===== config.mk =====
export PLATFORM = asap7
export DESIGN_NAME = directory_request_sequencer
export DESIGN_NICKNAME = d
export VERILOG_FILES = /design/src/rtl/directory_request_sequencer.sv
export SDC_FILE = /design/constraint.sdc
export NUM_CORES = 1
export LEC_CHECK = 0
export ABC_AREA = 0
export BUFFER_PORTS_ARGS = -buffer_cell BUFx2_ASAP7_75t_R
export CAP_MARGIN = 20
export CORE_MARGIN = 1
export CORE_UTILIZATION = 57
export CORNER = BC
export CTS_CLUSTER_DIAMETER = 8
export DETAILED_ROUTE_END_ITERATION = 10
export PLACE_DENSITY_LB_ADDON = 0.15
export SLEW_MARGIN = 20
export SYNTH_ARGS = -nofsm -noshare
export SYNTH_HDL_FRONTEND = slang
export SYNTH_SLANG_ARGS = --single-unit

===== constraint.sdc =====
# times in ps, capacitances in fF
create_clock -name Clock -period 490 [get_ports Clock]
set_clock_uncertainty 20 [all_clocks]
set_input_delay 147 -clock Clock [delete_from_list [all_inputs] [get_ports Clock]]
set_output_delay 147 -clock Clock [all_outputs]
set_load 1 [all_outputs]

===== src/rtl/directory_request_sequencer.sv =====
// rtl/directory_request_sequencer.sv - serialises P0/P1 coherence requests onto the MSI directory and memory
//
// Purpose: round-robin arbitrates between two L1 request ports, looks up the
// directory entry, recalls/invalidates other sharers, fetches read data from
// memory, writes the directory entry back and returns a response. One
// transaction is in flight at a time.
//
// Ports:
//   Clock, Reset                 clock, synchronous active-high reset
//   ReqValid/ReqWrite[1:0]       per-port request level and op (1 = write)
//   ReqAddr0/1, ReqData0/1       per-port address and write data
//   ReqReady[1:0]                one-hot accept pulse (IDLE only)
//   RespValid[1:0], RespData     one-hot completion pulse and its data
//   DirAddr, DirState, DirSharers       combinational directory read
//   DirUpdate, DirNewState, DirNewSharers  directory write strobe and data
//   InvValid[1:0], InvAck[1:0]   invalidate/recall handshake per cache
//   MemRead, MemAddr, MemRData, MemDone    memory read handshake
//   Busy, Error                  not idle; sticky timeout/illegal-state flag
module directory_request_sequencer #(
  parameter int ADDR_W      = 4,
  parameter int DATA_W      = 4,
  parameter int INV_TIMEOUT = 15
) (
  input  logic              Clock,
  input  logic              Reset,
  input  logic [1:0]        ReqValid,
  input  logic [1:0]        ReqWrite,
  input  logic [ADDR_W-1:0] ReqAddr0,
  input  logic [ADDR_W-1:0] ReqAddr1,
  input  logic [DATA_W-1:0] ReqData0,
  input  logic [DATA_W-1:0] ReqData1,
  output logic [1:0]        ReqReady,
  output logic [1:0]        RespValid,
  output logic [DATA_W-1:0] RespData,
  output logic [ADDR_W-1:0] DirAddr,
  input  logic [2:0]        DirState,
  input  logic [1:0]        DirSharers,
  output logic              DirUpdate,
  output logic [2:0]        DirNewState,
  output logic [1:0]        DirNewSharers,
  output logic [1:0]        InvValid,
  input  logic [1:0]        InvAck,
  output logic              MemRead,
  output logic [ADDR_W-1:0] MemAddr,
  input  logic [DATA_W-1:0] MemRData,
  input  logic              MemDone,
  output logic              Busy,
  output logic              Error
);

  localparam int CNT_W = $clog2(INV_TIMEOUT + 2);
  localparam logic [2:0] ST_S = 3'b010;
  localparam logic [2:0] ST_M = 3'b011;

  typedef enum logic [2:0] {IDLE, LOOKUP, INVAL, MEMRD, UPDATE, RESP} state_t;

  state_t              state_q, state_d;
  logic                last_q, last_d;      // 1 = P1 was granted last
  logic                gid_q, gid_d;        // granted requester
  logic                wr_q, wr_d;
  logic [ADDR_W-1:0]   addr_q, addr_d;
  logic [DATA_W-1:0]   wdata_q, wdata_d;
  logic [DATA_W-1:0]   mdata_q, mdata_d;
  logic [1:0]          pend_q, pend_d;      // invalidations still awaiting ack
  logic [1:0]          recall_q, recall_d;  // every cache invalidated this transaction
  logic [CNT_W-1:0]    cnt_q, cnt_d;
  logic                err_q, err_d;

  logic                gnt;
  logic                need_inv;
  logic [1:0]          gbit;
  logic [1:0]          others;

  assign gbit   = gid_q ? 2'b10 : 2'b01;
  assign others = DirSharers & ~gbit;
  assign Busy   = (state_q != IDLE);
  assign Error  = err_q;

  always_comb begin
    state_d       = state_q;
    last_d        = last_q;
    gid_d         = gid_q;
    wr_d          = wr_q;
    addr_d        = addr_q;
    wdata_d       = wdata_q;
    mdata_d       = mdata_q;
    pend_d        = pend_q;
    recall_d      = recall_q;
    cnt_d         = cnt_q;
    err_d         = err_q;
    gnt           = 1'b0;
    need_inv      = 1'b0;
    ReqReady      = 2'b00;
    RespValid     = 2'b00;
    RespData      = '0;
    DirAddr       = '0;
    DirUpdate     = 1'b0;
    DirNewState   = 3'b000;
    DirNewSharers = 2'b00;
    InvValid      = 2'b00;
    MemRead       = 1'b0;
    MemAddr       = '0;

    case (state_q)
      IDLE: begin
        // Grant is withheld while Reset is high so nothing is accepted on the reset edge.
        if (ReqValid != 2'b00 && !Reset) begin
          gnt      = (ReqValid == 2'b11) ? ~last_q : ReqValid[1];
          ReqReady = gnt ? 2'b10 : 2'b01;
          last_d   = gnt;
          gid_d    = gnt;
          wr_d     = ReqWrite[gnt];
          addr_d   = gnt ? ReqAddr1 : ReqAddr0;
          wdata_d  = gnt ? ReqData1 : ReqData0;
          mdata_d  = '0;
          recall_d = 2'b00;
          pend_d   = 2'b00;
          cnt_d    = '0;
          state_d  = LOOKUP;
        end
      end

      LOOKUP: begin
        DirAddr = addr_q;
        // Encodings 1xx are illegal: flag them and fall through as Invalid.
        if (DirState[2]) err_d = 1'b1;
        if (wr_q) need_inv = (others != 2'b00);
        else      need_inv = (DirState == ST_M) && (others != 2'b00);
        if (need_inv) begin
          pend_d   = others;
          recall_d = others;
          cnt_d    = '0;
          state_d  = INVAL;
        end else begin
          state_d  = wr_q ? UPDATE : MEMRD;
        end
      end

      INVAL: begin
        InvValid = pend_q;
        pend_d   = pend_q & ~InvAck;
        if (pend_d == 2'b00) begin
          state_d = wr_q ? UPDATE : MEMRD;
        end else if (cnt_q == CNT_W'(INV_TIMEOUT)) begin
          // Give up on the missing acks; the directory is still rewritten.
          err_d   = 1'b1;
          pend_d  = 2'b00;
          state_d = UPDATE;
        end else begin
          cnt_d   = cnt_q + 1'b1;
        end
      end

      MEMRD: begin
        MemRead = 1'b1;
        MemAddr = addr_q;
        if (MemDone) begin
          mdata_d = MemRData;
          state_d = UPDATE;
        end
      end

      UPDATE: begin
        DirUpdate = 1'b1;
        DirAddr   = addr_q;
        if (wr_q) begin
          DirNewState   = ST_M;
          DirNewSharers = gbit;
        end else begin
          DirNewState   = ST_S;
          DirNewSharers = (DirSharers & ~recall_q) | gbit;
        end
        state_d = RESP;
      end

      RESP: begin
        RespValid = gbit;
        RespData  = wr_q ? wdata_q : mdata_q;
        state_d   = IDLE;
      end

      default: state_d = IDLE;
    endcase
  end

  always_ff @(posedge Clock) begin
    if (Reset) begin
      state_q  <= IDLE;
      last_q   <= 1'b1;
      gid_q    <= 1'b0;
      wr_q     <= 1'b0;
      addr_q   <= '0;
      wdata_q  <= '0;
      mdata_q  <= '0;
      pend_q   <= 2'b00;
      recall_q <= 2'b00;
      cnt_q    <= '0;
      err_q    <= 1'b0;
    end else begin
      state_q  <= state_d;
      last_q   <= last_d;
      gid_q    <= gid_d;
      wr_q     <= wr_d;
      addr_q   <= addr_d;
      wdata_q  <= wdata_d;
      mdata_q  <= mdata_d;
      pend_q   <= pend_d;
      recall_q <= recall_d;
      cnt_q    <= cnt_d;
      err_q    <= err_d;
    end
  end

endmodule


==> results.yml, run 1 <==
yosys:
  syn_nets: 268
  avgSynthCellArea_sq_um: 0.118
  ys_seq_area_frac: 0.295
  postSynthCellCount: 234
  synth_top_area_cell: "DFFHQNx1"
  synth_area_sq_um: 27.7
  synthFlopType: "DFFHQNx1"
  ys_types: 39
  ys_ff_latch: 28
  synthTopCellsByArea: "DFFHQNx1, AND2x2, OA211x2, NOR2x1, INVx1"
  synth_async_sr_flop_share: 0
  yosysTopAreaCellShare: 0.295
  yosys_warnings: 1
sta:
  rsz0062_at_grt: "no"
  worstMarginPinSlew_ps: 93.3
  maxSlewViolCount: 0
  finalHoldViolCount: 0
  finalSetupViolCount: 0
  period_needed_ps: 430
  slew_headroom: 0.708
  fmax_mhz: 2330
  period_share: 0.878
  setup_tns_ps: 0
worst_setup_path:
  r2r_start: "state_q[2]"
  worstPathRequired_ps: 323
  crit_path_start_kind: "input port"
  crit_type: "input port to output pin"
  cp.arrival_ps: 263
  reg2reg_depth: 5
  path_max_fanout: 15
  worst_r2r_endpoint: "cnt_q[2]"
  r2r_slack_ps: 245
  setup.worst_path.end: "ReqReady[0]"
  end_kind: "output pin"
  worstSetupStartpoint: "Reset"
floorplanning:
  initial_core_util: 0.594
  row_count: 25
  core_area_sq_um: 46.7
  num_io_pins: 61
  fp.dieH_um: 8.97
  die_w_um: 8.97
  dieArea_sq_um: 80.5
clocking:
  cts_setup_buffers: 0
  clk_latency_ps: 39
  cts_buffers: 3
  hold_buffers: 0
  ctsResizeCount: 0
  cts.path.max_buffers: 2
  htreeDepth: 1
  cts_tree: "done"
  clkSlewWorstSetupHoldPaths_ps: 35
  cts_root_buffer: "BUFx2"
  cts.sinks: 28
pwr:
  ir_worst_vdd_v: 0.00265
  p_per_area_nw_per_um2: 12300
  power_uw: 397
  p_leak_uw: 0.0203
final_layout:
  nets: 316
  syn_to_final_growth_pct: 16.7
  final_core_util: 0.693
  n_antenna_cell: 0
  drive_gt1_frac: 0.470
run_status:
  status: "complete, no violations"
detailed_routing:
  drc: 0
  drt-total-wl_um: 553
  vias_per_cell: 6.67
  drt.antenna.violating_nets: 0
  drt_iter0_markers: 44
  wl_per_cell_um: 1.67
  drt_first_pass_iters: 4
  vias: 2207
hold_path:
  min_path_type: "flip-flop to flip-flop"
  hold_depth: 1
grt:
  grt_pass1_vias: 2099
  grt_overflow_total: 0
  track_usage: 0.0881
  grt_max_degree: 20
  grt_first_pass_wirelength_um: 901
place:
  port_buffers: 59
  place.gp.congestion: 0.511
  dp_hpwl_um: 433
job:
  maxCapViolCount: 0
-- cells in the final DEF (no fill, tap or decap), types with 3 or more instances in the layout --
cell	count
AND2x2	24
OA211x2	18
AO32x1	4
AO21x1	10
BUFx2	62
OA21x2	10
DFFHQNx1	28
OR4x1	6
OR3x1	12
OR2x2	3
INVx1	25
AND3x1	10
OAI21x1	5
AOI21x1	5
AND4x1	3
NOR2x1	18
NAND2x1	12
-- metrics by stage --
stage / hold WS [ps] / instances / setup WS, ps / cell area, sq um
floorplan: 13.4 / 234 / 112 / 27.7
global placement: 15.1 / 327 / 61.6 / 32.0
detailed placement: 15.3 / 327 / 59.7 / 32.0
CTS: 16.9 / 331 / 60.1 / 32.3
global route: 17.9 / 331 / 55.5 / 32.3
finish: 16.7 / 331 / 59.9 / 32.3
-- power by group --
part | internal (uW) | switching [uW]
clock network | 13.3 | 26.8
logic | 98.0 | 114
registers | 118 | 27.5
total | 229 | 168
-- synth_stat cells (2+ instances only) --
library cell   n
INVx1         25
OA21x2        10
BUFx6f         4
OA211x2       18
AND4x1         3
OR4x1          6
OR2x2          3
AO32x1         4
AND2x2        24
BUFx2         11
AND2x4         2
OAI21x1        5
AOI211x1       2
OR3x1         12
NAND2x1       12
DFFHQNx1      28
AOI21x1        5
NOR3x1         2
NOR2x1        18
AO21x1        10
INVx2          2
BUFx3          2
AND3x1        10
-- sequential cells by signal, indices dropped and copies added (netlist names) --
name	flops
wdata_q	4
addr_q	4
wr_q	1
mdata_q	4
cnt_q	5
gid_q	1
recall_q	2
last_q	1
pend_q	2
state_q	3
Error	1
-- per-layer routing --
| layer | vias to the layer above | part of all wire | routed length (um) | track usage |
|---|---|---|---|---|
| M5 | 0 | 0.069 | 38 | 0.0445 |
| M4 | 40 | 0.11 | 59 | 0.0278 |
| M7 | - | 0 | 0 | 0 |
| M1 | 902 | - | - | - |
| M6 | 0 | 0 | 0 | 0 |
| M3 | 134 | 0.45 | 248 | 0.157 |
| M2 | 1131 | 0.37 | 207 | 0.204 |
-- worst min path at each step --
stage | start | to | slack [ps]
after detailed placement | recall_q[1] | recall_q[1] | 15
after CTS | recall_q[1] | recall_q[1] | 17
after floorplan | recall_q[1] | recall_q[1] | 13
after global placement | recall_q[1] | recall_q[1] | 15
final | recall_q[1] | recall_q[1] | 17
after global routing | recall_q[0] | recall_q[0] | 18
-- area by class of cell --
| type | instances | area (sq um) |
|---|---|---|
| Fill cell | 267 | 14.3 |
| Inverter | 28 | 1.30 |
| Clock buffer | 4 | 0.335 |
| Timing Repair Buffer | 60 | 4.39 |
| Multi-Input combinational cell | 160 | 16.7 |
| Sequential cell | 28 | 8.16 |
| Tap cell | 50 | 1.46 |
| Tie cell | 1 | 0.0437 |
-- worst max-delay path: stages --
cell and delay, ps:
BUFx2 27, INVx1 13, OA211x2 39, AND2x2 21, BUFx2 14
-- cells by family after synthesis --
family | share of synthesized area
compound gates | 0.271
buf+inv | 0.103
simple gates | 0.329
flops | 0.295
other cells | 0.00158
Note: power is estimated with default switching activity, not from simulation.
==> run 2: changes to the inputs <==
--- a/config.mk
+++ b/config.mk
@@ -6,10 +6,10 @@
 export NUM_CORES = 1
 export LEC_CHECK = 0
 export ABC_AREA = 0
-export BUFFER_PORTS_ARGS = -buffer_cell BUFx2_ASAP7_75t_R
+export BUFFER_PORTS_ARGS = -buffer_cell BUFx3_ASAP7_75t_R
 export CAP_MARGIN = 20
 export CORE_MARGIN = 1
-export CORE_UTILIZATION = 57
+export CORE_UTILIZATION = 49
 export CORNER = BC
 export CTS_CLUSTER_DIAMETER = 8
 export DETAILED_ROUTE_END_ITERATION = 10
==> run 2 against run 1 <==
  * Combinational power up 3%
  * Sequential power barely moved
  * Die area rose by 13%
  * Critical endpoint unchanged
==> results.yml, run 2 (synthesis gave the netlist of run 1 again) <==
pwr:
  ir_worst_vdd_v: 0.00337
  p_per_area_nw_per_um2: 12100
  p_leak_uw: 0.0219
worst_setup_path:
  crit_path_start_kind: "input port"
  end_kind: "output pin"
  slowest_stage: "OA211x2"
  path_max_fanout: 15
  path_delay_family: "buffers and inverters"
  crit_chain: "BUFx3, INVx1, OA211x2, AND2x2, BUFx3"
  cp.arrival_ps: 256
  worstPathRequired_ps: 323
  crit_type: "input port to output pin"
  worst_path_largest_cell_delay_ps: 39
  path_buf_inv: 3
  cpMostUsedCell: "BUFx3"
floorplanning:
  initial_core_util: 0.510
  row_count: 27
  dieArea_sq_um: 90.6
  core_area_sq_um: 54.3
  fp.dieH_um: 9.52
  num_io_pins: 61
  die_w_um: 9.52
detailed_routing:
  drt_iter0_markers: 44
  drt.antenna.violating_nets: 0
  vias_per_cell: 6.55
  wl_per_cell_um: 1.67
  drc: 0
  vias: 2194
  drt_first_pass_iters: 4
  drt-total-wl_um: 561
grt:
  grt_max_degree: 20
  track_usage: 0.0783
  grt_first_pass_wirelength_um: 905
  grt_overflow_total: 0
  grt_pass1_vias: 2120
place:
  place.gp.congestion: 0.533
  port_buffers: 59
  dp_hpwl_um: 438
final_layout:
  layout_common_cells: "BUFx3, DFFHQNx1, INVx1"
  final_common_cell: "BUFx3"
  num-fill-cells: 329
  n_antenna_cell: 0
  regMostFlops: "cnt_q"
  largest_reg_flops: 5
  drive_gt1_frac: 0.470
  seq_area_sq_um: 8.16
  nets: 316
  syn_to_final_growth_pct: 20.0
  multi_input_area_sq_um: 16.7
clocking:
  cts_root_buffer: "BUFx2"
  cts_setup_buffers: 0
  ctsResizeCount: 0
  cts_buffers: 3
  clk_latency_ps: 39
  cts.path.max_buffers: 2
  cts_tree: "done"
  hold_buffers: 0
  cts.sinks: 28
  clkSlewWorstSetupHoldPaths_ps: 35
  htreeDepth: 1
sta:
  period_share: 0.863
  finalHoldViolCount: 0
  period_needed_ps: 423
  rsz0062_at_grt: "no"
  worstMarginPinSlew_ps: 93.6
  setup_tns_ps: 0
  hold_slack_ps: 15.8
  slew_headroom: 0.708
  maxSlewViolCount: 0
  fmax_mhz: 2370
  finalSetupViolCount: 0
job:
  maxCapViolCount: 0
run_status:
  status: "complete, no violations"
hold_path:
  min_path_type: "flip-flop to flip-flop"
-- run 2: changes by cell type in the layout (fill, tap and decap cells not counted), sizes merged --
cell / before / now
BUF: 64 / 63
INV: 28 / 29
-- run 2: worst paths after layout --
kind	startpoint	endpoint	slack [ps]	depth (start not counted)
worst max-delay path	Reset	ReqReady[0]	67	5
worst min-delay path	recall_q[1]	recall_q[1]	16	1
worst max register to register	state_q[2]	cnt_q[2]	245	5
worst min register to register	recall_q[1]	recall_q[1]	16	1
-- run 2: metal layers --
layer  global-route usage  wire length (um)  vias up
M5                 0.0408                39        0
M1                      -                 -      902
M2                  0.173               221     1129
M4                 0.0257                48       40
M7                      0                 0        -
M6                      0                 0        0
M3                  0.145               252      123
-- run 2: cell type report --
class / count / area share
tap: 54 / 0.0473
timing repair buffer: 60 / 0.158
inverter: 28 / 0.0390
sequential: 28 / 0.245
multi-input combinational: 160 / 0.500
clock buffer: 3 / 0.00657
clock inverter: 1 / 0.00219
tie: 1 / 0.00131
-- run 2: through the flow --
| step | area [sq um] | utilization | power, uW | setup WS [ps] | instances |
|---|---|---|---|---|---|
| after detailed placement | 33.0 | 0.607 | 367 | 69.2 | 331 |
| after global placement | 33.0 | 0.607 | 366 | 71.2 | 331 |
| after global routing | 33.3 | 0.612 | 415 | 64.9 | 335 |
| final | 33.3 | 0.612 | 401 | 67.2 | 335 |
| after CTS | 33.3 | 0.612 | 402 | 69.2 | 335 |
| after floorplan | 27.7 | - | 341 | 112 | 234 |
-- run 2: power by group --
group          total (uW)  switching [uW]  internal (uW)
sequential            146            27.8            118
combinational         218             114            104
clock                37.5            27.8           9.72
-- run 2: worst register-to-register path, stage delays in order, from the launching register on --
cell and delay, ps:
DFFHQNx1 56, INVx1 21, OR3x1 50, AOI21x1 38, AND5x1 36, OA221x2 17
==> run 3: changes to the inputs <==
--- a/config.mk
+++ b/config.mk
@@ -5,11 +5,11 @@
 export SDC_FILE = /design/constraint.sdc
 export NUM_CORES = 1
 export LEC_CHECK = 0
-export ABC_AREA = 0
+export ABC_AREA = 1
 export BUFFER_PORTS_ARGS = -buffer_cell BUFx3_ASAP7_75t_R
 export CAP_MARGIN = 20
 export CORE_MARGIN = 1
-export CORE_UTILIZATION = 49
+export CORE_UTILIZATION = 50
 export CORNER = BC
 export CTS_CLUSTER_DIAMETER = 8
 export DETAILED_ROUTE_END_ITERATION = 10
==> run 3 against run 2 <==
  * Sequential share of layout area fell by 1.4 points
  * Final cell count rose by 6.3%
  * Critical path depth rose by 3
  * Non-clock buffer count rose by 2
  * Register-to-register slack improved by 5 ps
  * Sequential power barely moved
  * Core utilization rose by 2.9 points
  * Worst hold slack improved by 2.8 ps
  * Die area rose by 2.3%
  * Power rose by 5.6%
  * Synthesized cell count rose by 5.6%
  * Maximum frequency fell by 6.4%
  * Critical endpoint is now ReqReady[1]
  * Largest cell class unchanged
==> results.yml, run 3 <==
yosys:
  ys_seq_area_frac: 0.281
  ys_ff_latch: 28
  yosys_warnings: 1
  synth_common_cells: "NOR2x1, AOI21x1, DFFHQNx1"
  postSynthCellCount: 247
  ys_types: 30
  synth_async_sr_flop_share: 0
  synth_most_common_cell: "NOR2x1"
  synth_top_area_cell: "DFFHQNx1"
  avgSynthCellArea_sq_um: 0.118
  synthFlopType: "DFFHQNx1"
  yosysTopAreaCellShare: 0.281
  synthTopCellsByArea: "DFFHQNx1, NOR2x1, AOI21x1, NAND2x1, OA21x2"
  syn_nets: 281
  synth_area_sq_um: 29.1
grt:
  m4_usage: 0.0362
  grt_overflow_total: 0
  busiest_layer: "M2"
  grt_pass1_vias: 2193
  track_usage: 0.0804
  use_m2: 0.183
  grt_max_degree: 19
  grt_first_pass_wirelength_um: 941
  use_m3: 0.144
sta:
  period_needed_ps: 452
  rsz0062_at_grt: "no"
  slew_headroom: 0.694
  finalSetupViolCount: 0
  setup_tns_ps: 0
  fmax_mhz: 2210
  period_share: 0.922
  finalHoldViolCount: 0
  maxSlewViolCount: 0
  hold_slack_ps: 18.6
  worstMarginPinSlew_ps: 97.8
final_layout:
  regMostFlops: "cnt_q"
  syn_to_final_growth_pct: 21.5
  seq_area_sq_um: 8.16
  n_antenna_cell: 0
  largest_reg_flops: 5
  drive_gt1_frac: 0.358
  final_common_cell: "BUFx3"
  num-fill-cells: 336
  multi_input_area_sq_um: 18.2
  layout_common_cells: "BUFx3, NOR2x1, AOI21x1"
  nets: 337
floorplanning:
  row_count: 27
  core_area_sq_um: 55.1
  die_w_um: 9.63
  dieArea_sq_um: 92.7
  num_io_pins: 61
  fp.dieH_um: 9.63
  initial_core_util: 0.528
worst_setup_path:
  r2r_start: "state_q[1]"
  worstPathRequired_ps: 323
  worstSetupStartpoint: "Reset"
  end_kind: "output pin"
  worst_path_largest_cell_delay_ps: 28
  cp.arrival_ps: 285
  crit_path_start_kind: "input port"
  crit_type: "input port to output pin"
  slowest_stage: "NOR2x1"
  crit_chain: "BUFx3, INVx2, OA21x2, INVx1, NOR2x1, NAND2x1, INVx2, BUFx3"
  path_max_fanout: 9
pwr:
  ir_worst_vdd_v: 0.00289
  p_per_area_nw_per_um2: 12000
  p_leak_uw: 0.0224
detailed_routing:
  vias: 2226
  wl_per_cell_um: 1.60
  drt_first_pass_iters: 3
  wl_m4_um: 64
  wl_m2_um: 229
  vias_per_cell: 6.25
  drt-total-wl_um: 569
  drt_iter0_markers: 9
  wl_m3_um: 243
  drc: 0
  drt.antenna.violating_nets: 0
clocking:
  cts_root_buffer: "BUFx2"
  cts.sinks: 28
  clkSlewWorstSetupHoldPaths_ps: 36
  ctsResizeCount: 0
  cts.path.max_buffers: 2
  htreeDepth: 1
  cts_buffers: 3
  clk_latency_ps: 39
  cts_tree: "done"
  cts_setup_buffers: 0
  hold_buffers: 0
run_status:
  status: "complete, no violations"
place:
  place.gp.congestion: 0.515
  dp_hpwl_um: 467
  port_buffers: 59
job:
  maxCapViolCount: 0
hold_path:
  min_path_type: "flip-flop to flip-flop"
  holdCritStartpoint: "Error"
## run 3: kinds of logic (layout without fill, tap and decap cells)
family	count (synthesis)	count (layout)	share of synthesized area
other	1	1	0.00150
buffers and inverters	45	100	0.0932
and+or+nand+nor	101	101	0.344
DFF	28	28	0.281
xor gates and xnor gates	1	1	0.00551
AOI/OAI and AO/OA	71	71	0.275
## run 3: routing by layer
layer,part of all wire,vias to the layer above
M1,-,909
M2,0.40,1172
M5,0.054,0
M3,0.43,112
M4,0.11,33
M7,0,-
M6,0,0
## run 3: critical path: cells and delay by family
kind	cells	cell delay [ps]
buffers and inverters	5	68
AND/OR/NAND/NOR	2	46
AO/OA/AOI/OAI	1	20
## run 3: power by group
part	leakage, uW	total [uW]	switching (uW)	internal (uW)
Clock	0.000179	37.3	27.6	9.73
Sequential	0.00455	143	27.5	116
Combinational	0.0177	243	157	86.2
## run 3: area by class of cell
cell class,instances,area share
sequential,28,0.231
timing repair buffer,62,0.153
clock inverter,1,0.00206
tap,54,0.0446
multi-input combinational,173,0.514
tie,1,0.00124
inverter,34,0.0474
clock buffer,3,0.00619
## run 3: path summary, 6_finish.rpt
kind	cells after the start	slack (ps)	endpoint
setup / recovery	8	38	ReqReady[1]
hold / removal	1	19	Error
setup reg to reg	6	250	mdata_q[2]
hold reg to reg	1	19	Error
## run 3: metrics by stage
stage	util	setup WS (ps)	std cells	cell area, sq um	power (uW)
6_report	0.641	38.2	356	35.3	424
5_1_grt	0.641	34.3	356	35.3	439
4_1_cts	0.641	39.7	356	35.3	425
3_5_place_dp	0.636	40.3	352	35.1	390
3_3_place_gp	0.636	42.1	352	35.1	389
2_1_floorplan	-	81.2	247	29.1	356
